`config.mk`:
```
export PLATFORM = asap7
export DESIGN_NAME = ram_loader
export DESIGN_NICKNAME = d
export VERILOG_FILES = /design/src/rtl/ram_loader.sv
export SDC_FILE = /design/constraint.sdc
export NUM_CORES = 1
export LEC_CHECK = 0
export BUFFER_PORTS_ARGS = -buffer_cell BUFx2_ASAP7_75t_R
export CAP_MARGIN = 10
export CORE_MARGIN = 1.5
export CORE_UTILIZATION = 50
export CORNER = BC
export CTS_CLUSTER_SIZE = 24
export DETAILED_ROUTE_END_ITERATION = 12
export MAX_ROUTING_LAYER = M5
export PLACE_DENSITY = 0.7
export SETUP_SLACK_MARGIN = 30.0
export SYNTH_ARGS = -nofsm -noshare
export SYNTH_HDL_FRONTEND = slang
export SYNTH_SLANG_ARGS = --single-unit
```
`constraint.sdc`:
```
# times in ps, capacitances in fF
create_clock -name clk -period 470 [get_ports clk]
set_clock_uncertainty 20 [all_clocks]
set_input_delay 47 -clock clk [delete_from_list [all_inputs] [get_ports clk]]
set_output_delay 47 -clock clk [all_outputs]
set_load 2 [all_outputs]
```
`src/rtl/ram_loader.sv`:
```
// Boot-time loader: parses framed UART bytes (A5, addr_hi, addr_lo, len, data..., csum)
// and drives the data RAM write port, stalling the CPU via busy while a frame is open.
module ram_loader #(
  parameter int addr_width     = 11,
  parameter int data_width     = 8,
  parameter int timeout_cycles = 50000
) (
  input  logic                  clk,
  input  logic                  rst,
  input  logic [7:0]            rx_data,
  input  logic                  rx_valid,
  output logic [addr_width-1:0] w_addr,
  output logic [data_width-1:0] din,
  output logic                  w_en,
  output logic                  busy,
  output logic                  done,
  output logic                  err,
  output logic [2:0]            dbg_state
);

  typedef enum logic [2:0] {
    S_IDLE    = 3'd0,
    S_ADDR_HI = 3'd1,
    S_ADDR_LO = 3'd2,
    S_LEN     = 3'd3,
    S_DATA    = 3'd4,
    S_CSUM    = 3'd5
  } state_t;

  localparam int            tw     = $clog2(timeout_cycles + 1);
  localparam logic [tw-1:0] t_last = tw'(timeout_cycles - 1);

  // Handshake: rx_valid is a one-cycle strobe with no backpressure; every
  // strobed byte is consumed in the cycle it is presented.
  state_t                state;
  logic [7:0]            acc;
  logic [7:0]            hi_q;
  logic [8:0]            rem;
  logic [addr_width-1:0] addr_ptr;
  logic [tw-1:0]         tcnt;

  assign dbg_state = state;

  always_ff @(posedge clk) begin
    if (rst) begin
      state    <= S_IDLE;
      acc      <= '0;
      hi_q     <= '0;
      rem      <= '0;
      addr_ptr <= '0;
      tcnt     <= '0;
      w_addr   <= '0;
      din      <= '0;
      w_en     <= 1'b0;
      busy     <= 1'b0;
      done     <= 1'b0;
      err      <= 1'b0;
    end else begin
      w_en <= 1'b0;
      done <= 1'b0;
      err  <= 1'b0;
      if (state != S_IDLE && !rx_valid) begin
        // Idle gap inside a frame: abort once the allowed gap is used up.
        if (tcnt == t_last) begin
          state <= S_IDLE;
          busy  <= 1'b0;
          err   <= 1'b1;
          tcnt  <= '0;
        end else begin
          tcnt <= tcnt + tw'(1);
        end
      end else if (rx_valid) begin
        tcnt <= '0;
        case (state)
          S_IDLE: begin
            if (rx_data == 8'hA5) begin
              state <= S_ADDR_HI;
              busy  <= 1'b1;
              acc   <= '0;
            end
          end
          S_ADDR_HI: begin
            hi_q  <= rx_data;
            acc   <= acc + rx_data;
            state <= S_ADDR_LO;
          end
          S_ADDR_LO: begin
            addr_ptr <= addr_width'({hi_q, rx_data});
            acc      <= acc + rx_data;
            state    <= S_LEN;
          end
          S_LEN: begin
            rem   <= (rx_data == 8'd0) ? 9'd256 : {1'b0, rx_data};
            acc   <= acc + rx_data;
            state <= S_DATA;
          end
          S_DATA: begin
            w_en     <= 1'b1;
            w_addr   <= addr_ptr;
            din      <= data_width'(rx_data);
            addr_ptr <= addr_ptr + addr_width'(1);
            acc      <= acc + rx_data;
            rem      <= rem - 9'd1;
            if (rem == 9'd1) state <= S_CSUM;
          end
          S_CSUM: begin
            state <= S_IDLE;
            busy  <= 1'b0;
            if (rx_data == acc) done <= 1'b1;
            else                err  <= 1'b1;
          end
          default: begin
            state <= S_IDLE;
            busy  <= 1'b0;
          end
        endcase
      end
    end
  end

endmodule

```
==> results of run 1 <==
[layout by cell type (no fill, tap or decap), types with 8 or more instances in the layout]
cell type	instances
AND2x2	23
AND3x1	18
AO21x1	30
AOI21x1	13
BUFx2	37
BUFx4	9
DFFHQNx1	73
INVx1	66
NAND2x1	51
NOR2x1	23
OA211x2	35
OA21x2	22
OAI21x1	13
OR2x2	8
OR3x1	30
OR4x1	12
XNOR2x2	10
[state kept, by name (all words and copies together) (netlist names)]
register,flops
rem,9
addr_ptr,11
busy,1
acc,8
w_addr,11
w_en,1
done,1
err,1
hi_q,3
dbg_state,3
tcnt,16
din,8
[worst paths after layout]
kind,end,cells past startpoint
worst max-delay path,acc[7],5
worst min-delay path,hi_q[1],2
worst max register to register,acc[7],5
worst min register to register,acc[3],1
[synthesized netlist by cell type]
library cell / n / area (um2)
AND2x2: 23 / 2.01
AND2x4: 1 / 0.146
AND3x1: 18 / 1.57
AND4x1: 2 / 0.204
AND5x1: 2 / 0.233
AO21x1: 30 / 2.62
AO221x1: 7 / 1.02
AO22x1: 5 / 0.656
AO32x1: 4 / 0.467
AOI211x1: 2 / 0.350
AOI21x1: 13 / 1.52
AOI22x1: 1 / 0.146
BUFx2: 33 / 2.41
DFFHQNx1: 73 / 21.3
FAx1: 1 / 0.204
INVx1: 66 / 2.89
INVx2: 1 / 0.0583
MAJx2: 5 / 0.656
NAND2x1: 51 / 4.46
NAND3x1: 1 / 0.160
NOR2x1: 23 / 2.01
NOR3x1: 1 / 0.160
OA211x2: 35 / 4.08
OA21x2: 22 / 2.25
OA222x2: 2 / 0.350
OA22x2: 2 / 0.292
OA31x2: 1 / 0.219
OAI21x1: 13 / 1.52
OAI22x1: 5 / 0.729
OR2x2: 8 / 0.700
OR3x1: 30 / 2.62
OR4x1: 12 / 1.22
OR5x1: 6 / 0.700
XNOR2x2: 10 / 1.60
XOR2x2: 6 / 0.962
[per-stage QoR]
step           cells  util (%)  hold WS [ps]  setup WS [ps]  power (mW)
2_1_floorplan    515         -          23.8            205       0.329
3_3_place_gp     600      54.3          25.9            173       0.336
3_5_place_dp     600      54.3          26.4            170       0.337
4_1_cts          616      56.2          7.74            186       0.535
5_1_grt          616      56.2          6.58            178       0.545
6_report         616      56.2          8.42            186       0.533
[cell families after synthesis]
kind of cell | synth area share [%]
compound gates | 25.9
flops | 34.1
fa+ha+maj | 1.38
buf+inv | 8.56
xor+xnor | 4.11
simple gates | 25.9
[metal layers]
layer	wire length, um	track usage [%]	vias up
M5	38	2.49	0
M6	0	-	0
M7	0	-	-
M2	501	18.6	2461
M1	-	-	1806
M4	115	2.44	37
M3	566	14.5	271
[final cells by class]
type / instances / area [um2]
fill: 627 / 52.7
multi-input combinational: 342 / 35.9
sequential: 73 / 21.3
inverter: 67 / 2.95
timing repair buffer: 38 / 2.80
tap: 80 / 2.33
clock buffer: 14 / 2.10
clock inverter: 2 / 0.146
[report_power, final]
| part | total [mW] | switching (mW) | internal [mW] | leakage (nW) |
|---|---|---|---|---|
| registers | 0.250 | 0.00803 | 0.242 | 12.0 |
| logic | 0.0780 | 0.0437 | 0.0343 | 30.0 |
| clock network | 0.204 | 0.0874 | 0.117 | 1.91 |
| total | 0.533 | 0.139 | 0.394 | 43.9 |
[critical path: cells and delay by family, from the launching register on]
family           cells  cell delay [ps]
AND/OR/NAND/NOR      3              105
AO/OA/AOI/OAI        2               92
flip-flops           1               63
==> impl_metrics.prom, run 1 <==
# TYPE chip_impl_metric gauge
chip_impl_info{name="run_status",value="finished clean"} 1
chip_impl_metric{name="crit_arrival",unit="ps"} 311
chip_impl_metric{name="clock_sink_count",unit=""} 73
chip_impl_metric{name="dp_hpwl",unit="um"} 877
chip_impl_metric{name="boundaryPins",unit=""} 37
chip_impl_metric{name="mappedNetlistArea",unit="um2"} 62.5
chip_impl_metric{name="route.final.wire_length",unit="um"} 1220
chip_impl_info{name="cp-end-kind",value="register"} 1
chip_impl_metric{name="cts_max_path_buffers",unit=""} 2
chip_impl_metric{name="die_area",unit="um2"} 201
chip_impl_info{name="hp-start",value="rx_data[1]"} 1
chip_impl_metric{name="timing_worst_slew_pin_value",unit="ps"} 158
chip_impl_metric{name="n_antenna_cell",unit=""} 0
chip_impl_metric{name="cpPeakStageDelay",unit="ps"} 63
chip_impl_metric{name="dieHeight",unit="um"} 14.2
chip_impl_metric{name="pwr_density_cell",unit="nW/um2"} 7900
chip_impl_metric{name="final_min_period_over_clock_period",unit="%"} 60.4
chip_impl_info{name="timing.rr.start",value="dbg_state[0]"} 1
chip_impl_metric{name="design_area",unit="um2"} 67.5
chip_impl_metric{name="number_of_global_route_vias_before_repair",unit=""} 4233
chip_impl_metric{name="ys_ff_latch",unit=""} 73
chip_impl_metric{name="worstPathMaxFanout",unit=""} 20
chip_impl_info{name="crit_chain",value="NAND2x1 -> OR3x1 -> OAI21x1 -> OA211x2 -> OR3x1"} 1
chip_impl_metric{name="route.detailed.vias_per_inst",unit=""} 7.43
chip_impl_metric{name="cellLeakagePower",unit="nW"} 43.9
chip_impl_info{name="hp-class",value="in2reg"} 1
chip_impl_metric{name="die-width",unit="um"} 14.2
chip_impl_metric{name="yosysUniqueCellTypes",unit=""} 35
chip_impl_info{name="cell_at_the_root_of_the_clock_tree",value="BUFx4"} 1
chip_impl_info{name="critical_path.slowest_cell",value="DFFHQNx1"} 1
chip_impl_metric{name="num_vias",unit=""} 4575
chip_impl_info{name="unrepaired_setup_endpoints_after_global_routing",value="false"} 1
chip_impl_metric{name="clkLatencyLatePin",unit="ps"} 48
chip_impl_metric{name="slew_viol_final",unit=""} 0
chip_impl_metric{name="detailedRoute.firstIterationViolations",unit=""} 100
chip_impl_metric{name="synthesis.nets",unit=""} 527
chip_impl_metric{name="finish.net_count",unit=""} 543
chip_impl_metric{name="post_place_instance_area",unit="um2"} 65.2
chip_impl_metric{name="coreArea",unit="um2"} 120
chip_impl_metric{name="grt.total_usage",unit="%"} 10.1
chip_impl_metric{name="fmax",unit="GHz"} 3.52
chip_impl_metric{name="setup_viol",unit=""} 0
chip_impl_metric{name="globalRouteOverflowTotal",unit=""} 0
chip_impl_metric{name="final_antenna_net_count",unit=""} 0
chip_impl_metric{name="h-tree-depth",unit=""} 3
chip_impl_metric{name="post-route-drc-count",unit=""} 0
chip_impl_metric{name="detailed_route_wire_length_per_cell",unit="um"} 1.98
chip_impl_metric{name="critical_path_required",unit="ps"} 497
chip_impl_metric{name="period_needed",unit="ps"} 284
chip_impl_metric{name="postCtsSetupRepairBufs",unit=""} 0
chip_impl_metric{name="ctsResizeCount",unit=""} 0
chip_impl_metric{name="tritoncts_buffers",unit=""} 9
chip_impl_info{name="critical_path_launch_point",value="dbg_state[0]"} 1
chip_impl_metric{name="flow.area_growth_from_synthesis",unit="%"} 7.96
chip_impl_metric{name="std_cell_rows",unit=""} 40
chip_impl_metric{name="synth.yosys.warnings",unit=""} 1
chip_impl_metric{name="cts.reportedPaths.clkPinSlew",unit="ps"} 18
chip_impl_metric{name="grt_start_max_net_pins",unit=""} 36
chip_impl_metric{name="post_synth.cell_area_avg",unit="um2"} 0.121
chip_impl_info{name="worstSetupPathType",value="reg2reg"} 1
chip_impl_metric{name="maxCapViolCount",unit=""} 0
chip_impl_metric{name="place_congestion",unit=""} 0.561
chip_impl_metric{name="drive_above_1_share",unit="%"} 31.7
chip_impl_info{name="cts_tree",value="built"} 1
chip_impl_metric{name="synth_sequential_area_ratio",unit="%"} 34.1
chip_impl_metric{name="r2r_setup_slack",unit="ps"} 186
chip_impl_metric{name="initial_core_util",unit="%"} 52.0
chip_impl_metric{name="setup_tns",unit="ps"} 0
chip_impl_info{name="worst_path_most_repeated_cell",value="OR3x1"} 1
chip_impl_metric{name="detailed_routing_iterations_pass_1",unit=""} 4
chip_impl_metric{name="cts.hold.buffers_added",unit=""} 0
chip_impl_metric{name="grt_first_pass_wirelength",unit="um"} 2020
chip_impl_metric{name="ir_drop",unit="mV"} 4.62
chip_impl_metric{name="synthCells",unit=""} 515
chip_impl_metric{name="io_buffer_count",unit=""} 36
chip_impl_metric{name="final_hold_violations",unit=""} 0
chip_impl_metric{name="timing.slew.headroom",unit="%"} 50.6
chip_impl_info{name="startpoint_type",value="register"} 1
Note: power is estimated with default switching activity, not from simulation.
==> inputs of run 2 (changes only) <==
Settings changed: ABC_AREA from default to 1.
Clock period 470 ps to 280 ps, I/O delays scaled along.
==> run 2 against run 1 <==
Sequential share of layout area down 3.1 points. Count of clock-buffer cells in the layout up 1. Worst hold slack worse by 5.7 ps. Setup slack worse by 130 ps. Combinational power rose to 2.7 times the previous value.
==> impl_metrics.prom, run 2 <==
# TYPE chip_impl_metric gauge
chip_impl_metric{name="timing.slew.headroom",unit="%"} 78.4
chip_impl_metric{name="dp_hpwl",unit="um"} 1010
chip_impl_info{name="run_status",value="finished clean"} 1
chip_impl_metric{name="place_congestion",unit=""} 0.568
chip_impl_metric{name="crit_arrival",unit="ps"} 241
chip_impl_metric{name="synthCells",unit=""} 565
chip_impl_metric{name="ctsResizeCount",unit=""} 0
chip_impl_metric{name="fin_ws",unit="ps"} 56.3
chip_impl_metric{name="route.detailed.vias_per_inst",unit=""} 6.75
chip_impl_metric{name="power",unit="mW"} 1.02
chip_impl_info{name="critical_path.slowest_cell",value="DFFHQNx1"} 1
chip_impl_metric{name="drive_above_1_share",unit="%"} 29.6
chip_impl_metric{name="final.hold.worst_slack",unit="ps"} 2.71
chip_impl_metric{name="boundaryPins",unit=""} 37
chip_impl_info{name="reg_top3",value="tcnt: 16 flops, addr_ptr: 11 flops, w_addr: 11 flops"} 1
chip_impl_metric{name="cts.reportedPaths.clkPinSlew",unit="ps"} 18
chip_impl_metric{name="number_of_global_route_vias_before_repair",unit=""} 4569
chip_impl_info{name="crit_chain",value="NAND2x2 -> NOR2x2 -> NOR2x1 -> OAI21x1 -> NAND2x2 -> OAI21x1 -> AOI21x1"} 1
chip_impl_info{name="worstSetupPathType",value="reg2reg"} 1
chip_impl_metric{name="final_antenna_net_count",unit=""} 0
chip_impl_info{name="unrepaired_setup_endpoints_after_global_routing",value="false"} 1
chip_impl_metric{name="worstPathMaxFanout",unit=""} 10
chip_impl_metric{name="share_of_synthesized_registers_carrying_an_async_set_or_reset",unit="%"} 0
chip_impl_metric{name="synthesis.nets",unit=""} 577
chip_impl_metric{name="clock_sink_count",unit=""} 73
chip_impl_info{name="cts_tree",value="built"} 1
chip_impl_metric{name="grt_start_max_net_pins",unit=""} 27
chip_impl_metric{name="globalRouteOverflowTotal",unit=""} 0
chip_impl_metric{name="post_place_instance_area",unit="um2"} 70.8
chip_impl_metric{name="h-tree-depth",unit=""} 3
chip_impl_info{name="startpoint_type",value="register"} 1
chip_impl_info{name="top_register",value="tcnt"} 1
chip_impl_info{name="synth_top_cell_by_area",value="DFFHQNx1"} 1
chip_impl_metric{name="final_hold_violations",unit=""} 0
chip_impl_info{name="hp-class",value="in2reg"} 1
chip_impl_metric{name="slew_viol_final",unit=""} 0
chip_impl_metric{name="yosysUniqueCellTypes",unit=""} 33
chip_impl_metric{name="finish.cell_count_without_fillers",unit=""} 708
chip_impl_metric{name="detailed_route_wire_length_per_cell",unit="um"} 1.87
chip_impl_metric{name="detailed_routing_iterations_pass_1",unit=""} 4
chip_impl_info{name="ys.flop_type",value="DFFHQNx1"} 1
chip_impl_metric{name="mappedNetlistArea",unit="um2"} 66.6
chip_impl_metric{name="setup_viol",unit=""} 0
chip_impl_info{name="synthTopCellsByCount",value="93 x INVx1, 73 x DFFHQNx1, 56 x OA21x2"} 1
chip_impl_metric{name="grt.total_usage",unit="%"} 10.3
chip_impl_metric{name="route.final.wire_length",unit="um"} 1320
chip_impl_metric{name="synth_sequential_area_ratio",unit="%"} 32.0
chip_impl_info{name="cp-end-kind",value="register"} 1
chip_impl_metric{name="post-place-cells",unit=""} 672
chip_impl_metric{name="fill_cells",unit=""} 703
chip_impl_metric{name="post-synth-top-area-fraction",unit="%"} 32.0
chip_impl_info{name="cell_at_the_root_of_the_clock_tree",value="BUFx4"} 1
chip_impl_metric{name="grt_first_pass_wirelength",unit="um"} 2170
chip_impl_metric{name="final_util",unit="%"} 57.3
chip_impl_metric{name="pwr_density_cell",unit="nW/um2"} 13600
chip_impl_info{name="most_used_cells_in_the_layout_excluding_fill_and_tap_cells",value="93 x INVx1, 73 x DFFHQNx1, 57 x BUFx2"} 1
chip_impl_metric{name="io_buffer_count",unit=""} 36
chip_impl_info{name="layout.cells.most_common",value="INVx1"} 1
chip_impl_metric{name="detailedRoute.firstIterationViolations",unit=""} 87
chip_impl_metric{name="finish.net_count",unit=""} 631
chip_impl_metric{name="post_synth.cell_area_avg",unit="um2"} 0.118
chip_impl_metric{name="fraction_of_the_mapped_netlist_area_in_simple_logic_gates",unit="%"} 25.5
chip_impl_metric{name="cellLeakagePower",unit="nW"} 49.1
chip_impl_metric{name="synth_xor_area_share",unit="%"} 2.89
chip_impl_metric{name="post-route-drc-count",unit=""} 0
chip_impl_metric{name="clkLatencyLatePin",unit="ps"} 48
chip_impl_metric{name="yosys.area_share.adder",unit="%"} 0.307
chip_impl_info{name="synth_comb_area_leader",value="compound AO/OA/AOI/OAI gates"} 1
chip_impl_metric{name="dieHeight",unit="um"} 14.5
chip_impl_metric{name="pre_cts_slack",unit="ps"} 57.3
chip_impl_metric{name="std_cell_rows",unit=""} 42
chip_impl_metric{name="ir_drop",unit="mV"} 4.07
chip_impl_metric{name="flow.area_growth_from_synthesis",unit="%"} 12.3
chip_impl_metric{name="critPathBufInv",unit=""} 0
chip_impl_metric{name="register_area",unit="um2"} 21.3
chip_impl_metric{name="largest_reg_flops",unit=""} 16
chip_impl_metric{name="timing_worst_slew_pin_value",unit="ps"} 69.0
chip_impl_metric{name="fmax",unit="GHz"} 4.47
chip_impl_metric{name="synth.yosys.warnings",unit=""} 1
chip_impl_metric{name="cts_max_path_buffers",unit=""} 2
chip_impl_metric{name="initial_core_util",unit="%"} 51.1
chip_impl_metric{name="num_vias",unit=""} 4780
chip_impl_metric{name="coreArea",unit="um2"} 130
chip_impl_info{name="yosys.cell_count.top_type",value="INVx1"} 1
chip_impl_metric{name="die_area",unit="um2"} 211
chip_impl_metric{name="final_min_period_over_clock_period",unit="%"} 79.9
chip_impl_metric{name="critical_path_required",unit="ps"} 297
chip_impl_metric{name="ys_ff_latch",unit=""} 73
chip_impl_info{name="worst_path_dominant_cell_family",value="simple AND/OR/NAND/NOR gates"} 1
chip_impl_metric{name="compound_gate_fraction_of_synth_area",unit="%"} 30.1
chip_impl_metric{name="setup_tns",unit="ps"} 0
chip_impl_metric{name="die-width",unit="um"} 14.5
chip_impl_metric{name="n_antenna_cell",unit=""} 0
chip_impl_metric{name="design_area",unit="um2"} 74.8
chip_impl_metric{name="cpPeakStageDelay",unit="ps"} 52
chip_impl_metric{name="period_needed",unit="ps"} 224
chip_impl_metric{name="multi_input_comb_area",unit="um2"} 39.1
chip_impl_metric{name="tritoncts_buffers",unit=""} 9
chip_impl_metric{name="maxCapViolCount",unit=""} 0
chip_impl_metric{name="cts.hold.buffers_added",unit=""} 20
chip_impl_info{name="synth.top_cells.by_area",value="DFFHQNx1 32%, OA21x2 8.6%, AOI21x1 8.1%"} 1
chip_impl_metric{name="postCtsSetupRepairBufs",unit=""} 0
-- run 2: changes by cell type after synthesis, moves of 8 or more --
cell | before | now
OA211x2 | 35 | 6
BUFx2 | 33 | 19
NAND3x1 | 1 | 10
OR2x2 | 8 | 0
INVx1 | 66 | 93
OA21x2 | 22 | 56
OR3x1 | 30 | 6
OAI21x1 | 13 | 31
AOI21x1 | 13 | 46
NOR2x1 | 23 | 39
AND2x2 | 23 | 12
AO21x1 | 30 | 43
-- run 2: path summary, 6_finish.rpt --
| path | slack [ps] | start | cells after the start | to |
|---|---|---|---|---|
| hold / removal | 3 | rx_data[4] | 4 | addr_ptr[4] |
| hold reg to reg | 16 | w_addr[6] | 1 | w_addr[6] |
| setup / recovery | 56 | dbg_state[1] | 7 | dbg_state[1] |
| setup reg to reg | 56 | dbg_state[1] | 7 | dbg_state[1] |
-- run 2: cell families (layout without fill, tap and decap cells) --
logic type,after synthesis,after routing
AOI/OAI and AO/OA,188,188
DFF,73,73
buffers and inverters,122,181
and+or+nand+nor,169,169
adders and majority gates,1,1
xor gates and xnor gates,12,12
-- run 2: worst min-delay path: stages --
cell and delay (ps):
BUFx2 11, BUFx2 18, NAND2x1 16, AOI21x1 9
-- run 2: routing by layer --
| layer | GRT usage (%) | routed length, um |
|---|---|---|
| M4 | 1.65 | 84 |
| M2 | 18.1 | 552 |
| M5 | 2.23 | 30 |
| M3 | 16.2 | 656 |
| M7 | - | 0 |
| M6 | - | 0 |
-- run 2: power by group --
group,internal [mW],total (mW),switching (mW)
clock,0.234,0.378,0.144
combinational,0.0739,0.207,0.134
sequential,0.416,0.431,0.0155
-- run 2: final cells by class --
class	instances	share of cell area (%)
Timing Repair Buffer	62	6.16
Tap cell	84	3.28
Inverter	103	6.41
Clock inverter	1	0.0975
Sequential cell	73	28.5
Clock buffer	15	3.28
Multi-Input combinational cell	370	52.3
